File: config.mk
export PLATFORM = ihp-sg13g2
export DESIGN_NAME = simple_seq_flat
export DESIGN_NICKNAME = d
export VERILOG_FILES = /design/src/rtl/simple_seq_pkg.sv /design/src/rtl/simple_seq_if.sv /design/src/rtl/simple_seq_wait.sv /design/src/rtl/simple_seq.sv /design/src/flat_wrapper.sv
export SDC_FILE = /design/constraint.sdc
export NUM_CORES = 1
export LEC_CHECK = 0
export ABC_AREA = 1
export BUFFER_PORTS_ARGS = -buffer_cell sg13g2_buf_4
export CAP_MARGIN = 20
export CORE_ASPECT_RATIO = 1.25
export CORE_MARGIN = 22
export CORE_UTILIZATION = 61
export DETAILED_ROUTE_END_ITERATION = 6
export GPL_TIMING_DRIVEN = 0
export PLACE_DENSITY = 0.87
export SYNTH_ARGS = -nofsm -noshare
export SYNTH_HDL_FRONTEND = slang
export SYNTH_HIERARCHICAL = 1
export SYNTH_SLANG_ARGS = --single-unit
File: constraint.sdc
create_clock -name clk -period 3.41 [get_ports clk]
set_clock_uncertainty 0.1 [all_clocks]
set_input_delay 0.5115 -clock clk [delete_from_list [all_inputs] [get_ports clk]]
set_output_delay 0.5115 -clock clk [all_outputs]
set_load 0.05 [all_outputs]
File: src/rtl/simple_seq_pkg.sv
// Shared definitions for the SIMPLE phase sequencer: state encoding and the
// default set of phases that perform a memory access.
package simple_seq_pkg;

  // Sequencer states; HALT and ERR are sticky until reset.
  typedef enum logic [1:0] {
    ST_IDLE = 2'd0,
    ST_RUN  = 2'd1,
    ST_HALT = 2'd2,
    ST_ERR  = 2'd3
  } seq_state_e;

  // Default phase count and memory-phase mask (fetch in phase 0, operand in phase 3).
  localparam int             DEFAULT_NPHASE   = 5;
  localparam logic [4:0]     DEFAULT_MEM_MASK = 5'b01001;

endpackage

File: src/rtl/simple_seq_if.sv
// Control/status bundle between the sequencer and the rest of the SIMPLE core.
// The master side (button logic, decoder, memory, debug display) drives the
// requests; the slave side is the sequencer itself.
interface simple_seq_if #(
  parameter int NPHASE = 5,
  parameter int CNT_W  = 16
);

  logic              exec;
  logic              step;
  logic              halt_req;
  logic              mem_ack;
  logic [NPHASE-1:0] phase;
  logic              mem_req;
  logic              running;
  logic              halted;
  logic              err;
  logic [CNT_W-1:0]  inst_cnt;
  logic [CNT_W-1:0]  cycle_cnt;

  modport master (
    output exec, step, halt_req, mem_ack,
    input  phase, mem_req, running, halted, err, inst_cnt, cycle_cnt
  );

  modport slave (
    input  exec, step, halt_req, mem_ack,
    output phase, mem_req, running, halted, err, inst_cnt, cycle_cnt
  );

endinterface

File: src/rtl/simple_seq_wait.sv
// Memory wait-state counter. Counts consecutive cycles of an outstanding,
// unacknowledged memory request and flags the cycle on which the tolerated
// number of wait cycles would be exceeded. An ack in that cycle wins.
module simple_seq_wait #(
  parameter int MAX_WAIT = 15
) (
  input  logic clk,
  input  logic rst,
  input  logic mem_req_i,
  input  logic mem_ack_i,
  output logic timeout_o
);

  localparam int WAIT_W = $clog2(MAX_WAIT + 2);

  logic [WAIT_W-1:0] wait_q;
  logic [WAIT_W-1:0] wait_d;
  logic              stalled;

  assign stalled   = mem_req_i && !mem_ack_i;
  assign timeout_o = stalled && (wait_q == WAIT_W'(MAX_WAIT));

  // Next count: grow while stalled, otherwise the phase advances or no request is open.
  always_comb begin
    wait_d = '0;
    if (stalled) begin
      wait_d = wait_q + WAIT_W'(1);
    end
  end

  // Wait counter register with synchronous reset.
  always_ff @(posedge clk) begin
    if (rst) begin
      wait_q <= '0;
    end else begin
      wait_d_check: wait_q <= wait_d;
    end
  end

endmodule

File: src/rtl/simple_seq.sv
// SIMPLE multi-cycle phase sequencer. Steps a one-hot phase through NPHASE
// phases per instruction, stretching memory phases until mem_ack, and supports
// continuous run, single-step and halt, plus debug instruction/cycle counters.
// Every output is decoded from registered state only.
module simple_seq
  import simple_seq_pkg::*;
#(
  parameter int                NPHASE   = DEFAULT_NPHASE,
  parameter logic [NPHASE-1:0] MEM_MASK = NPHASE'(DEFAULT_MEM_MASK),
  parameter int                MAX_WAIT = 15,
  parameter int                CNT_W    = 16
) (
  input logic         clk,
  input logic         rst,
  simple_seq_if.slave bus
);

  localparam int               IDX_W    = $clog2(NPHASE);
  localparam logic [IDX_W-1:0] LAST_IDX = IDX_W'(NPHASE - 1);

  seq_state_e       state_q, state_d;
  logic [IDX_W-1:0] idx_q, idx_d;
  logic             pause_q, pause_d;
  logic [CNT_W-1:0] inst_cnt_q, inst_cnt_d;
  logic [CNT_W-1:0] cycle_cnt_q, cycle_cnt_d;

  logic inRun;
  logic memPhase;
  logic advance;
  logic timeout;

  assign inRun    = (state_q == ST_RUN);
  assign memPhase = inRun && MEM_MASK[idx_q];
  assign advance  = inRun && (!memPhase || bus.mem_ack);

  simple_seq_wait #(
    .MAX_WAIT (MAX_WAIT)
  ) waitCounter (
    .clk       (clk),
    .rst       (rst),
    .mem_req_i (memPhase),
    .mem_ack_i (bus.mem_ack),
    .timeout_o (timeout)
  );

  // Next-state logic: run/step/pause/halt decisions and instruction counting.
  always_comb begin
    state_d    = state_q;
    idx_d      = idx_q;
    pause_d    = pause_q;
    inst_cnt_d = inst_cnt_q;
    unique case (state_q)
      ST_IDLE: begin
        if (bus.exec) begin
          state_d = ST_RUN;
          idx_d   = '0;
          pause_d = 1'b0;
        end
      end
      ST_RUN: begin
        pause_d = pause_q | (bus.exec & ~bus.step);
        if (timeout) begin
          state_d = ST_ERR;
          idx_d   = '0;
          pause_d = 1'b0;
        end else if (advance) begin
          if (idx_q == LAST_IDX) begin
            inst_cnt_d = inst_cnt_q + CNT_W'(1);
            idx_d      = '0;
            if (bus.halt_req) begin
              state_d = ST_HALT;
              pause_d = 1'b0;
            end else if (bus.step || pause_d) begin
              state_d = ST_IDLE;
              pause_d = 1'b0;
            end
          end else begin
            idx_d = idx_q + IDX_W'(1);
          end
        end
      end
      default: begin
      end
    endcase
  end

  // Cycle counter advances on every executing clock and sticks at all-ones.
  always_comb begin
    cycle_cnt_d = cycle_cnt_q;
    if (inRun && (cycle_cnt_q != '1)) begin
      cycle_cnt_d = cycle_cnt_q + CNT_W'(1);
    end
  end

  // State, phase index, pause flag and counters, all with synchronous reset.
  always_ff @(posedge clk) begin
    if (rst) begin
      state_q     <= ST_IDLE;
      idx_q       <= '0;
      pause_q     <= 1'b0;
      inst_cnt_q  <= '0;
      cycle_cnt_q <= '0;
    end else begin
      state_q     <= state_d;
      idx_q       <= idx_d;
      pause_q     <= pause_d;
      inst_cnt_q  <= inst_cnt_d;
      cycle_cnt_q <= cycle_cnt_d;
    end
  end

  assign bus.phase     = inRun ? (NPHASE'(1) << idx_q) : '0;
  assign bus.mem_req   = memPhase;
  assign bus.running   = inRun;
  assign bus.halted    = (state_q == ST_HALT);
  assign bus.err       = (state_q == ST_ERR);
  assign bus.inst_cnt  = inst_cnt_q;
  assign bus.cycle_cnt = cycle_cnt_q;

endmodule

File: src/flat_wrapper.sv
// flat-port wrapper written by rule: the top's interface ports become plain ports
module simple_seq_flat import simple_seq_pkg::*;
#(
  parameter int                NPHASE   = DEFAULT_NPHASE,
  parameter logic [NPHASE-1:0] MEM_MASK = NPHASE'(DEFAULT_MEM_MASK),
  parameter int                MAX_WAIT = 15,
  parameter int                CNT_W    = 16
)
  (clk, rst, bus_exec, bus_step, bus_halt_req, bus_mem_ack, bus_phase, bus_mem_req, bus_running, bus_halted, bus_err, bus_inst_cnt, bus_cycle_cnt);
  simple_seq_if #(.NPHASE(NPHASE), .CNT_W(CNT_W)) bus_i ();
  input logic clk;
  input logic rst;
  input wire logic [$bits(bus_i.exec)-1:0] bus_exec;
  input wire logic [$bits(bus_i.step)-1:0] bus_step;
  input wire logic [$bits(bus_i.halt_req)-1:0] bus_halt_req;
  input wire logic [$bits(bus_i.mem_ack)-1:0] bus_mem_ack;
  output wire logic [$bits(bus_i.phase)-1:0] bus_phase;
  output wire logic [$bits(bus_i.mem_req)-1:0] bus_mem_req;
  output wire logic [$bits(bus_i.running)-1:0] bus_running;
  output wire logic [$bits(bus_i.halted)-1:0] bus_halted;
  output wire logic [$bits(bus_i.err)-1:0] bus_err;
  output wire logic [$bits(bus_i.inst_cnt)-1:0] bus_inst_cnt;
  output wire logic [$bits(bus_i.cycle_cnt)-1:0] bus_cycle_cnt;
  assign bus_i.exec = bus_exec;
  assign bus_i.step = bus_step;
  assign bus_i.halt_req = bus_halt_req;
  assign bus_i.mem_ack = bus_mem_ack;
  assign bus_phase = bus_i.phase;
  assign bus_mem_req = bus_i.mem_req;
  assign bus_running = bus_i.running;
  assign bus_halted = bus_i.halted;
  assign bus_err = bus_i.err;
  assign bus_inst_cnt = bus_i.inst_cnt;
  assign bus_cycle_cnt = bus_i.cycle_cnt;
  simple_seq #(.NPHASE(NPHASE), .MEM_MASK(MEM_MASK), .MAX_WAIT(MAX_WAIT), .CNT_W(CNT_W)) u_core (.clk(clk), .rst(rst), .bus(bus_i));
endmodule
Yosys cells after proc, flatten, opt, wreduce, memory -nomap -nowiden

Memory sizes are Yosys's and may differ from the RTL's. A register that Yosys moved wholly into a read port is not among the register bits.
Index checks and enable logic that the tools add are counted.

Register bits: 43
Memory bits (read-only): 8
Word-level logic and storage cells: 67
Memories kept: 1
Output and inout bits: 41
Input bits: 6

Memories:

| memory           | words | width | read ports | clocked after memory_dff | write ports | line             | text |
|---|---|---|---|---|---|---|---|
| (name not given) | 8     | 1     | 1          | 1                        | 0           | simple_seq.sv:33 | `assign memPhase = inRun && MEM_MASK[idx_q];` |

Reduce and logical (&&, ||, !) cells: 16
Add/subtract/negate cells: 4
Mux-type cells: 23
Shift operators: 1
Bitwise logic cells: 5
$lt $le $gt $ge: 1
Eq/ne operators: 10

Operator list:

| kind                                                | number |
|---|---|
| adder 16 x 1 -> 16 bit (second input constant)      | 2 |
| two-way mux 3 bit                                   | 6 |
| inequality test 16 bit (second input constant)      | 1 |
| two-way mux 2 bit                                   | 6 |
| two-way mux 1 bit                                   | 7 |
| inequality test 3 bit (second input constant)       | 2 |
| one-hot mux 3 bit (2 select lines)                  | 1 |
| adder 5 x 1 -> 5 bit (second input constant)        | 1 |
| == test 5 x 4 -> 1 bit (second input constant)      | 1 |
| logical AND 1 bit                                   | 5 |
| two-way mux 5 bit                                   | 1 |
| AND reduction 5 bit                                 | 1 |
| << shifter 1 x 3 -> 5 bit (first input constant)    | 1 |
| == test 2 bit (second input constant)               | 2 |
| < comparator 3 x 4 -> 1 bit (second input constant) | 1 |
| inequality test 4 bit (second input constant)       | 1 |
| one-hot mux 2 bit (2 select lines)                  | 1 |
| AND reduction 4 bit                                 | 1 |
| adder 3 x 1 -> 3 bit (second input constant)        | 1 |
| == test 3 bit (second input constant)               | 1 |
| inverter 1 bit                                      | 3 |
| AND reduction 3 bit                                 | 1 |
| == test 2 x 1 -> 1 bit (second input constant)      | 1 |
| logical NOT 1 bit                                   | 2 |
| other kinds (9)                                     | 10 |

Longest topological paths before layout

Gate-level depths: netlist (run 1).

Depth in word-level cells: 11
Mapped depth: 16
Gate-level depth less buffers: 16

Hierarchy

The synthesis (run 1) kept the hierarchy.

Modules (own cells, without submodules):

| module          | area each (um2) | sequential area each (um2) | instances | cells each |
|---|---|---|---|---|
| simple_seq      | 4080.6          | 1910.6                     | 1         | 281 |
| simple_seq_wait | 408.2           | 244.9                      | 1         | 24 |

Worst setup path after synthesis (run 1)

No wires, ideal clock.

Kind: reg-to-reg
Start: register u_core.idx_q[0]
End: register u_core.inst_cnt_q[11] (netlist: u_core/bus.inst_cnt[11])
Stages on the path, launching flop included: 15
Slack: 1403 ps
Data arrival time: 1777 ps
Required time: 3180 ps
Buffers on the path: 0
Cell sequence: dfrbpq_1 > inv_1 > nand3_1 > nor2_1 > nor2b_1 > nand2_2 > nor2b_2 > nand2_1 > nor2b_1 > nand2_1 > nor2_1 > nand2_1 > nor2b_1 > nor2_1 > nor3_1

Longest elaborated chain between the ends: 2

RTL lines:

| what                          | line              | text |
|---|---|---|
| start: declaration            | simple_seq.sv:22  | `logic [IDX_W-1:0] idx_q, idx_d;` |
| start signal: assignment      | simple_seq.sv:105 | `idx_q <= idx_d;` |
| == test 3 bit                 | simple_seq.sv:67  | `if (idx_q == LAST_IDX) begin` |
| AND reduction 4 bit (no line) | -                 |  |
| end signal: assignment        | simple_seq.sv:107 | `inst_cnt_q <= inst_cnt_d;` |
| end: declaration              | simple_seq.sv:24  | `logic [CNT_W-1:0] inst_cnt_q, inst_cnt_d;` |

Every way passes these cells.
A chain may end at the register's enable or synchronous reset.

Worst setup path after layout (run 1)

Start: register u_core.cycle_cnt_q[0] (netlist: u_core/bus.cycle_cnt[0])
End: register u_core.cycle_cnt_q[8] (netlist: u_core/bus.cycle_cnt[8])

Longest elaborated chain between the ends: 2
Elaborated cells between the ends (all ways): 3
Classes of those cells: 1 x add/sub; 1 x eq/ne; 1 x reduce/logical

RTL lines:

| what                                                                           | line              | text |
|---|---|---|
| start: declaration                                                             | simple_seq.sv:25  | `logic [CNT_W-1:0] cycle_cnt_q, cycle_cnt_d;` |
| start signal: assignment                                                       | simple_seq.sv:108 | `cycle_cnt_q <= cycle_cnt_d;` |
| parallel branches: the longest is 2 deep, another holds adder 16 x 1 -> 16 bit | -                 |  |

Parallel ways; which one is timed is not known.

==> results of run 1 <==
-- synthesized netlist by cell type --
cell / n / area, um^2
dfrbpq_1: 44 / 2160
inv_1: 38 / 207
nand2_1: 36 / 261
nor2_1: 36 / 261
nand3_1: 23 / 209
nor3_1: 23 / 209
a21oi_1: 20 / 181
nor2_2: 16 / 174
xnor2_1: 15 / 218
nand2_2: 9 / 98.0
o21ai_1: 6 / 54.4
nand4_1: 5 / 54.4
nor2b_1: 5 / 45.4
buf_1: 3 / 21.8
nand2b_1: 3 / 27.2
nor3_2: 3 / 49.0
a21oi_2: 2 / 29.0
and2_1: 2 / 18.1
buf_4: 2 / 29.0
buf_8: 2 / 47.2
nor2b_2: 2 / 25.4
or3_1: 2 / 25.4
tiehi: 2 / 14.5
a21o_1: 1 / 12.7
buf_2: 1 / 9.07
inv_2: 1 / 7.26
inv_8: 1 / 18.1
nand3b_1: 1 / 12.7
xor2_1: 1 / 14.5
-- power breakdown --
part           internal, mW  switching (mW)
combinational         0.181           0.311
sequential            0.790          0.0495
clock                 0.101           0.117
-- worst reg2reg max path, delay by kind of cell, from the launching register on --
| family | cells | stage delay [ps] |
|---|---|---|
| and+or+nand+nor | 10 | 1490 |
| buffers and inverters | 3 | 360 |
| DFF | 1 | 250 |
-- per-stage QoR --
step	setup WS [ps]	area, um^2	std cells	hold slack (ps)	power [mW]
6_report	1110	5670	414	190	1.55
3_5_place_dp	1120	5520	401	182	1.34
2_1_floorplan	1400	4790	347	158	1.19
5_1_grt	893	5670	414	213	1.62
4_1_cts	1110	5670	414	196	1.56
3_3_place_gp	1420	5460	393	175	1.31
-- sequential cells by signal, indices dropped and copies added, names as in the netlist, named ones only --
name,flops
u_core/bus.cycle_cnt,16
u_core/bus.inst_cnt,16
u_core/idx_q,3
u_core/pause_q,1
u_core/state_q,2
u_core/waitCounter/wait_q,5
-- metal layers --
layer   track usage, %  vias up
Metal1               -     1182
Metal2            20.3      910
Metal3            8.88       50
Metal4               0        0
Metal5               0        -
-- kinds of logic (layout without fill, tap and decap cells) --
group	count (synthesis)	after routing	share of synthesized area, %
flops	44	44	48.0
buf+inv	48	115	7.56
xor+xnor	16	16	5.17
other cells	2	44	0.323
compound gates	29	29	6.18
simple gates	166	166	32.7
-- layout make-up --
class | count | share of cell area (%)
flip-flops and latches | 44 | 38.0
multi-input cells | 211 | 34.9
repair buffers | 54 | 12.8
tie cells | 44 | 5.63
inverters | 40 | 4.09
clock buffers | 9 | 2.30
plain buffers | 8 | 1.89
clock inverters | 4 | 0.384
-- final timing paths --
check | cells after the start | from | to | slack (ps)
setup reg to reg | 13 | u_core/bus.cycle_cnt[0]$_SDFFE_PP0P_ | u_core/bus.cycle_cnt[8]$_SDFFE_PP0P_ | 1110
hold reg to reg | 1 | u_core/waitCounter/wait_q[0]$_SDFF_PP0_ | u_core/waitCounter/wait_q[0]$_SDFF_PP0_ | 190
setup / recovery | 13 | u_core/bus.cycle_cnt[0]$_SDFFE_PP0P_ | u_core/bus.cycle_cnt[8]$_SDFFE_PP0P_ | 1110
hold / removal | 1 | u_core/waitCounter/wait_q[0]$_SDFF_PP0_ | u_core/waitCounter/wait_q[0]$_SDFF_PP0_ | 190
==> results.yml, run 1 <==
routing:
  wl_per_cell_um: 19.5
  vias_per_cell: 5.17
  route.layer.metal2.wl_um: 5000
  ant_nets: 0
  drc: 0
  wl_metal4_um: 169
  dr_wl_metal3_um: 2920
  wl_um: 8090
  drt_pass1_iterations: 4
  routed.top_layer: "Metal4"
  initialDrtViolationCount: 143
  vias: 2142
cts:
  ctsHoldBuffers: 0
  cts.repair.resized: 0
  cts_max_level: 3
  cts_max_path_buffers: 2
  post-cts-setup-buffers: 0
  cts_tree: "built"
  cts.sinks: 44
  ctsRootBufferMaster: "buf_4"
  numCtsBuffers: 9
  clk_pin_slew_worst_paths_ps: 50
  clock_latency_ps: 230
die:
  top_level_ports: 47
  die_y_um: 140
  die_w_um: 121
  initial_utilization_pct: 62.2
  die_area_um2: 16900
  num_rows: 25
  taps: 0
  core_um2: 7210
synthesis:
  synth-seq-area-share_pct: 48.0
  syn_area_um2: 4490
  ys_ff_latch: 44
  synth_cells: 305
  ys_types: 29
  avgSynthCellArea_um2: 14.7
  synth_warnings: 5
placed_design:
  portBuffers: 46
  place_congestion: 0.492
  dp_hpwl_um: 6610
grt:
  grt_pass1_wl_um: 13000
  antenna_found_initial: 0
  grt_max_degree: 9
  grt_pass1_vias: 2144
  grt_remaining_overflow: 0
  track_usage_pct: 6.96
sta:
  drv_fanout: 0
  setup_viol: 0
  slew_headroom_pct: 89.0
  tightest_slew_ps: 276
  finalMaxSlewViolations: 0
  hold_violations: 0
  setup_tns_ps: 0
  fmax_mhz: 434
  period_share_pct: 67.5
  rsz0062_at_grt: "no"
  fin_crit_ps: 2300
critical_path:
  critical_path_arrival_ps: 2320
  slowest_stage: "nand4_1"
  critPathBufInv: 3
  cp-end-kind: "flip-flop"
  path_delay_family: "simple AND/OR/NAND/NOR gates"
  crit_top_cell: "nor3_2"
  critPathMaxFanout: 8
  critPathMaxStageDelay_ps: 260
  cp_cell_sequence: "nand2_2, nor3_2, nand4_1, nor3_2, nand4_1, nor3_2, nand3_1, buf_4, nand2_2, inv_8, buf_1, nor2_2, nor2_2"
  crit_type: "reg -> reg"
  start_kind: "flip-flop"
  cp.required_ps: 3430
cells_and_area:
  nFillCells: 322
  seqCellArea_um2: 2160
  area_delta_synth_final_pct: 26.4
  fin_nets: 418
  mostFrequentLayoutCell: "buf_4"
  multi_input_area_um2: 1980
  drive_gt1_share_pct: 22.7
  final_util_pct: 78.6
  n_antenna_cell: 0
  layout_common_cells: "buf_4, dfrbpq_1, tiehi"
power:
  p_leak_nw: 130
  vdd_drop_max_v: 0.00226
  power_density_nw_per_um2: 273
job:
  cap_viol_max_count: 0
worst_hold_path:
  hold_class: "reg -> reg"
status:
  outcome: "completed"
Note: power is estimated with default switching activity, not from simulation.
==> run 2: changes to the inputs <==
--- a/config.mk
+++ b/config.mk
@@ -10,10 +10,10 @@
 export CAP_MARGIN = 20
 export CORE_ASPECT_RATIO = 1.25
 export CORE_MARGIN = 22
-export CORE_UTILIZATION = 61
+export CORE_UTILIZATION = 56
 export DETAILED_ROUTE_END_ITERATION = 6
 export GPL_TIMING_DRIVEN = 0
-export PLACE_DENSITY = 0.87
+export PLACE_DENSITY = 0.81
 export SYNTH_ARGS = -nofsm -noshare
 export SYNTH_HDL_FRONTEND = slang
 export SYNTH_HIERARCHICAL = 1
==> constraint.sdc (replaced) <==
create_clock -name clk -period 2.2 [get_ports clk]
set_clock_uncertainty 0.1 [all_clocks]
set_input_delay 0.33 -clock clk [delete_from_list [all_inputs] [get_ports clk]]
set_output_delay 0.33 -clock clk [all_outputs]
set_load 0.05 [all_outputs]
==> results.yml, run 2 (synthesized netlist as in run 1, its figures left out) <==
status:
  outcome: "completed"
cells_and_area:
  nFillCells: 373
  multi_input_area_um2: 1980
  final_util_pct: 74.1
  seqCellArea_um2: 2160
  drive_gt1_share_pct: 22.7
  area_delta_synth_final_pct: 29.3
  n_antenna_cell: 0
  layout_common_cells: "buf_4, tiehi, inv_1, dfrbpq_1"
  mostFrequentLayoutCell: "buf_4"
  fin_nets: 435
job:
  cap_viol_max_count: 0
critical_path:
  critPathMaxFanout: 8
  crit_type: "reg -> reg"
  cp-end-kind: "flip-flop"
  slowest_stage: "dfrbpq_2"
  rr_worst_depth: 13
  critPathMaxStageDelay_ps: 220
  cp.required_ps: 2200
  cp.depth: 13
  crit_top_cell: "nor3_2"
  critical_path_arrival_ps: 2000
  start_kind: "flip-flop"
  critPathBufInv: 3
  cp_cell_sequence: "nand2_2, nor3_2, nand4_1, nor3_2, nand4_1, nor3_2, nand3_1, buf_4, buf_8, buf_1, nand3_1, nand2_2, nor2_2"
  path_delay_family: "simple AND/OR/NAND/NOR gates"
die:
  die_y_um: 144
  die_area_um2: 17900
  top_level_ports: 47
  initial_utilization_pct: 57.3
  core_um2: 7830
  num_rows: 26
  taps: 0
  die_w_um: 124
cts:
  ctsHoldBuffers: 0
  ctsRootBufferMaster: "buf_4"
  cts.sinks: 44
  numCtsBuffers: 9
  clock_latency_ps: 230
  clk_pin_slew_worst_paths_ps: 50
  cts_max_level: 3
  cts_tree: "built"
  cts_max_path_buffers: 2
grt:
  antenna_found_initial: 0
  grt_max_degree: 9
  grt_pass1_wl_um: 12800
  grt_pass1_vias: 2092
  grt_remaining_overflow: 0
  track_usage_pct: 6.35
placed_design:
  place_congestion: 0.506
  dp_hpwl_um: 6290
  portBuffers: 46
routing:
  dr_wl_metal3_um: 2920
  vias: 2192
  drt_pass1_iterations: 4
  wl_per_cell_um: 18.6
  routed.top_layer: "Metal5"
  wl_um: 8010
  vias_per_cell: 5.09
  ant_nets: 0
  route.layer.metal2.wl_um: 4770
  drc: 0
  initialDrtViolationCount: 132
  wl_metal4_um: 286
power:
  combPwrFrac_pct: 31.4
  switching_share_pct: 30.2
  internal-power_mw: 1.66
  seqPwrFrac_pct: 54.6
  power.switching_mw: 0.719
  power_density_nw_per_um2: 411
  clkPwrFrac_pct: 14.0
  p_leak_nw: 159
  vdd_drop_max_v: 0.00442
sta:
  fin_hold_ws_ps: 184
  slew_headroom_pct: 90.7
  setup_viol: 0
  hold_violations: 0
  fmax_mhz: 501
  fin_crit_ps: 2000
  drv_fanout: 0
  tightest_slew_ps: 233
  finalMaxSlewViolations: 0
  period_share_pct: 90.7
worst_hold_path:
  whs_path_depth: 1
  hold_class: "reg -> reg"
run 2: final cells by class:
class                   count  share of cell area, %
flip-flops and latches     44                   37.2
tie cells                  44                   5.50
inverters                  40                   4.00
multi-input cells         211                   34.2
clock inverters             4                  0.375
clock buffers               9                   2.25
repair buffers             71                   14.7
plain buffers               8                   1.84
run 2: worst paths after layout:
kind	from	end	slack [ps]
max	u_core/bus.cycle_cnt[0]$_SDFFE_PP0P_	u_core/bus.cycle_cnt[5]$_SDFFE_PP0P_	200
min	u_core/waitCounter/wait_q[0]$_SDFF_PP0_	u_core/waitCounter/wait_q[0]$_SDFF_PP0_	180
max reg2reg	u_core/bus.cycle_cnt[0]$_SDFFE_PP0P_	u_core/bus.cycle_cnt[5]$_SDFFE_PP0P_	200
min reg2reg	u_core/waitCounter/wait_q[0]$_SDFF_PP0_	u_core/waitCounter/wait_q[0]$_SDFF_PP0_	180
run 2: repair_timing:
item,in CTS,in global routing
gates cloned,0,0
resized for setup,0,4
setup buffers,1,16
pin swaps,1,6
endpoints found under the setup margin,8,15
run 2: stage by stage:
stage	std cells	power [mW]	TNS [ps]	instance area, um^2	setup WS [ps]
final	431	2.38	0	5800	205
after global routing	431	2.51	-7.30	5800	-7.30
after CTS	415	2.40	0	5680	30.7
after detailed placement	401	2.07	-185	5520	-31.3
after global placement	393	2.04	0	5460	213
after floorplan	347	1.84	0	4790	193
run 2: layer usage:
metal / vias up / global-route usage, %
Metal5: - / 0
Metal1: 1216 / -
Metal2: 928 / 18.0
Metal4: 2 / 0
Metal3: 46 / 8.52
run 2: power groups by stage:
stage | sequential [mW] | combinational, mW | clock (mW)
4_1_cts | 1.30 | 0.755 | 0.348
6_report | 1.30 | 0.748 | 0.334
2_1_floorplan | 1.41 | 0.433 | 0
3_5_place_dp | 1.31 | 0.754 | 0
5_1_grt | 1.31 | 0.823 | 0.379
3_3_place_gp | 1.31 | 0.726 | 0
run 2: worst register-to-register path: cells and delay by family (launching register included):
family,cells,stage delay [ps]
buf+inv,3,330
flops,1,220
simple gates,10,1230
==> run 3: changes to the inputs <==
--- a/config.mk
+++ b/config.mk
@@ -8,12 +8,14 @@
 export ABC_AREA = 1
 export BUFFER_PORTS_ARGS = -buffer_cell sg13g2_buf_4
 export CAP_MARGIN = 20
+export CELL_PAD_IN_SITES_DETAIL_PLACEMENT = 2
+export CELL_PAD_IN_SITES_GLOBAL_PLACEMENT = 2
 export CORE_ASPECT_RATIO = 1.25
 export CORE_MARGIN = 22
-export CORE_UTILIZATION = 56
+export CORE_UTILIZATION = 36
 export DETAILED_ROUTE_END_ITERATION = 6
 export GPL_TIMING_DRIVEN = 0
-export PLACE_DENSITY = 0.81
+export PLACE_DENSITY_LB_ADDON = 0.1
 export SYNTH_ARGS = -nofsm -noshare
 export SYNTH_HDL_FRONTEND = slang
 export SYNTH_HIERARCHICAL = 1
==> results.yml, run 3 (synthesized netlist as in run 1, its figures left out) <==
cells_and_area:
  drive_gt1_share_pct: 23.6
  multi_input_area_um2: 1990
  layout_common_cells: "buf_4, tiehi, inv_1, dfrbpq_1, nand2_1"
  mostFrequentLayoutCell: "buf_4"
  area_delta_synth_final_pct: 29.2
  fin_nets: 432
  nFillCells: 822
  n_antenna_cell: 0
  seqCellArea_um2: 2160
  fin_area_um2: 5800
die:
  taps: 0
  initial_utilization_pct: 37.3
  die_w_um: 144
  top_level_ports: 47
  num_rows: 32
  core_um2: 12000
  die_area_um2: 24300
  die_y_um: 169
routing:
  vias_per_cell: 5.01
  route.layer.metal2.wl_um: 5810
  wl_um: 9450
  drc: 0
  vias: 2143
  ant_nets: 0
  initialDrtViolationCount: 71
  wl_metal4_um: 21
  drt_pass1_iterations: 4
  wl_per_cell_um: 22.1
  dr_wl_metal3_um: 3620
placed_design:
  portBuffers: 46
  dpl-instance-area_um2: 5520
  dp_hpwl_um: 7660
  place_congestion: 0.480
cts:
  clock_latency_ps: 240
  numCtsBuffers: 9
  clk_pin_slew_worst_paths_ps: 50
  cts_max_path_buffers: 2
  cts_max_level: 3
  cts.sinks: 44
  cts_tree: "built"
  ctsRootBufferMaster: "buf_4"
  ctsHoldBuffers: 0
grt:
  grt_max_degree: 9
  antenna_found_initial: 0
  track_usage_pct: 5.62
  grt_pass1_vias: 2407
  grt_pass1_wl_um: 15100
  grt_remaining_overflow: 0
job:
  cap_viol_max_count: 0
worst_hold_path:
  hold_class: "reg -> reg"
power:
  p_total_mw: 2.42
  p_leak_nw: 403
  vdd_drop_max_v: 0.00704
  power_density_nw_per_um2: 418
sta:
  slew_headroom_pct: 89.3
  hold_violations: 0
  drv_fanout: 0
  finalMaxSlewViolations: 0
  period_share_pct: 93.2
  fmax_mhz: 487
  fin_crit_ps: 2050
  setup_viol: 0
  tightest_slew_ps: 268
  setup_tns_ps: 0
critical_path:
  cp-end-kind: "flip-flop"
  critPathMaxFanout: 8
  critical_path_arrival_ps: 2070
  start_kind: "flip-flop"
  cp.required_ps: 2220
  crit_type: "reg -> reg"
status:
  outcome: "completed"
## run 3: cell count changes in the layout (fill, tap and decap cells not counted), sizes merged
cell,change
buf,-3
## run 3: report_power, final
part,switching [mW],internal [mW]
clock,0.186,0.156
sequential,0.0769,1.23
combinational,0.491,0.286
## run 3: per-stage QoR
stage / cells / setup slack (ps) / hold WS (ps) / utilization, %
detailed placement: 401 / -234 / 190 / 45.9
global placement: 393 / 108 / 168 / 45.4
finish: 428 / 149 / 196 / 48.2
global route: 428 / -52.0 / 221 / 48.2
CTS: 417 / 15.9 / 205 / 47.4
floorplan: 347 / 193 / 158 / -
## run 3: worst paths after layout
kind,start,endpoint,slack (ps),cells past startpoint
worst max-delay path,u_core/bus.cycle_cnt[0]$_SDFFE_PP0P_,u_core/bus.cycle_cnt[9]$_SDFFE_PP0P_,150,14
worst min register to register,u_core/waitCounter/wait_q[0]$_SDFF_PP0_,u_core/waitCounter/wait_q[0]$_SDFF_PP0_,200,1
worst min-delay path,u_core/waitCounter/wait_q[0]$_SDFF_PP0_,u_core/waitCounter/wait_q[0]$_SDFF_PP0_,200,1
worst max register to register,u_core/bus.cycle_cnt[0]$_SDFFE_PP0P_,u_core/bus.cycle_cnt[9]$_SDFFE_PP0P_,150,14
## run 3: cell type report
type / count / area share (%)
Buffer: 8 / 1.85
Timing Repair Buffer: 68 / 14.5
Tie cell: 44 / 5.51
Clock buffer: 9 / 2.25
Clock inverter: 4 / 0.375
Multi-Input combinational cell: 211 / 34.3
Inverter: 40 / 4.01
Sequential cell: 44 / 37.2
## run 3: critical path, stage by stage (launching register included)
cell,delay [ps]
dfrbpq_2,230
nand2_2,80
nor3_2,140
nand4_1,200
nor3_2,210
nand4_1,130
buf_2,110
nor3_2,120
nand3_1,120
buf_4,120
buf_8,80
buf_2,120
nand3_1,70
nand2_2,60
nor2_2,50
## run 3: per-layer routing
layer	up-vias	global-route usage (%)	share of wire [%]
Metal3	6	7.63	38
Metal2	924	15.7	61
Metal1	1213	-	-
Metal4	0	0	0.22
Metal5	-	0	0
## run 3: timing repair
item	4_1_cts	5_1_grt
setup endpoints to repair	13	17
gates resized for setup	1	6
pin swaps	2	5
setup buffers	3	11
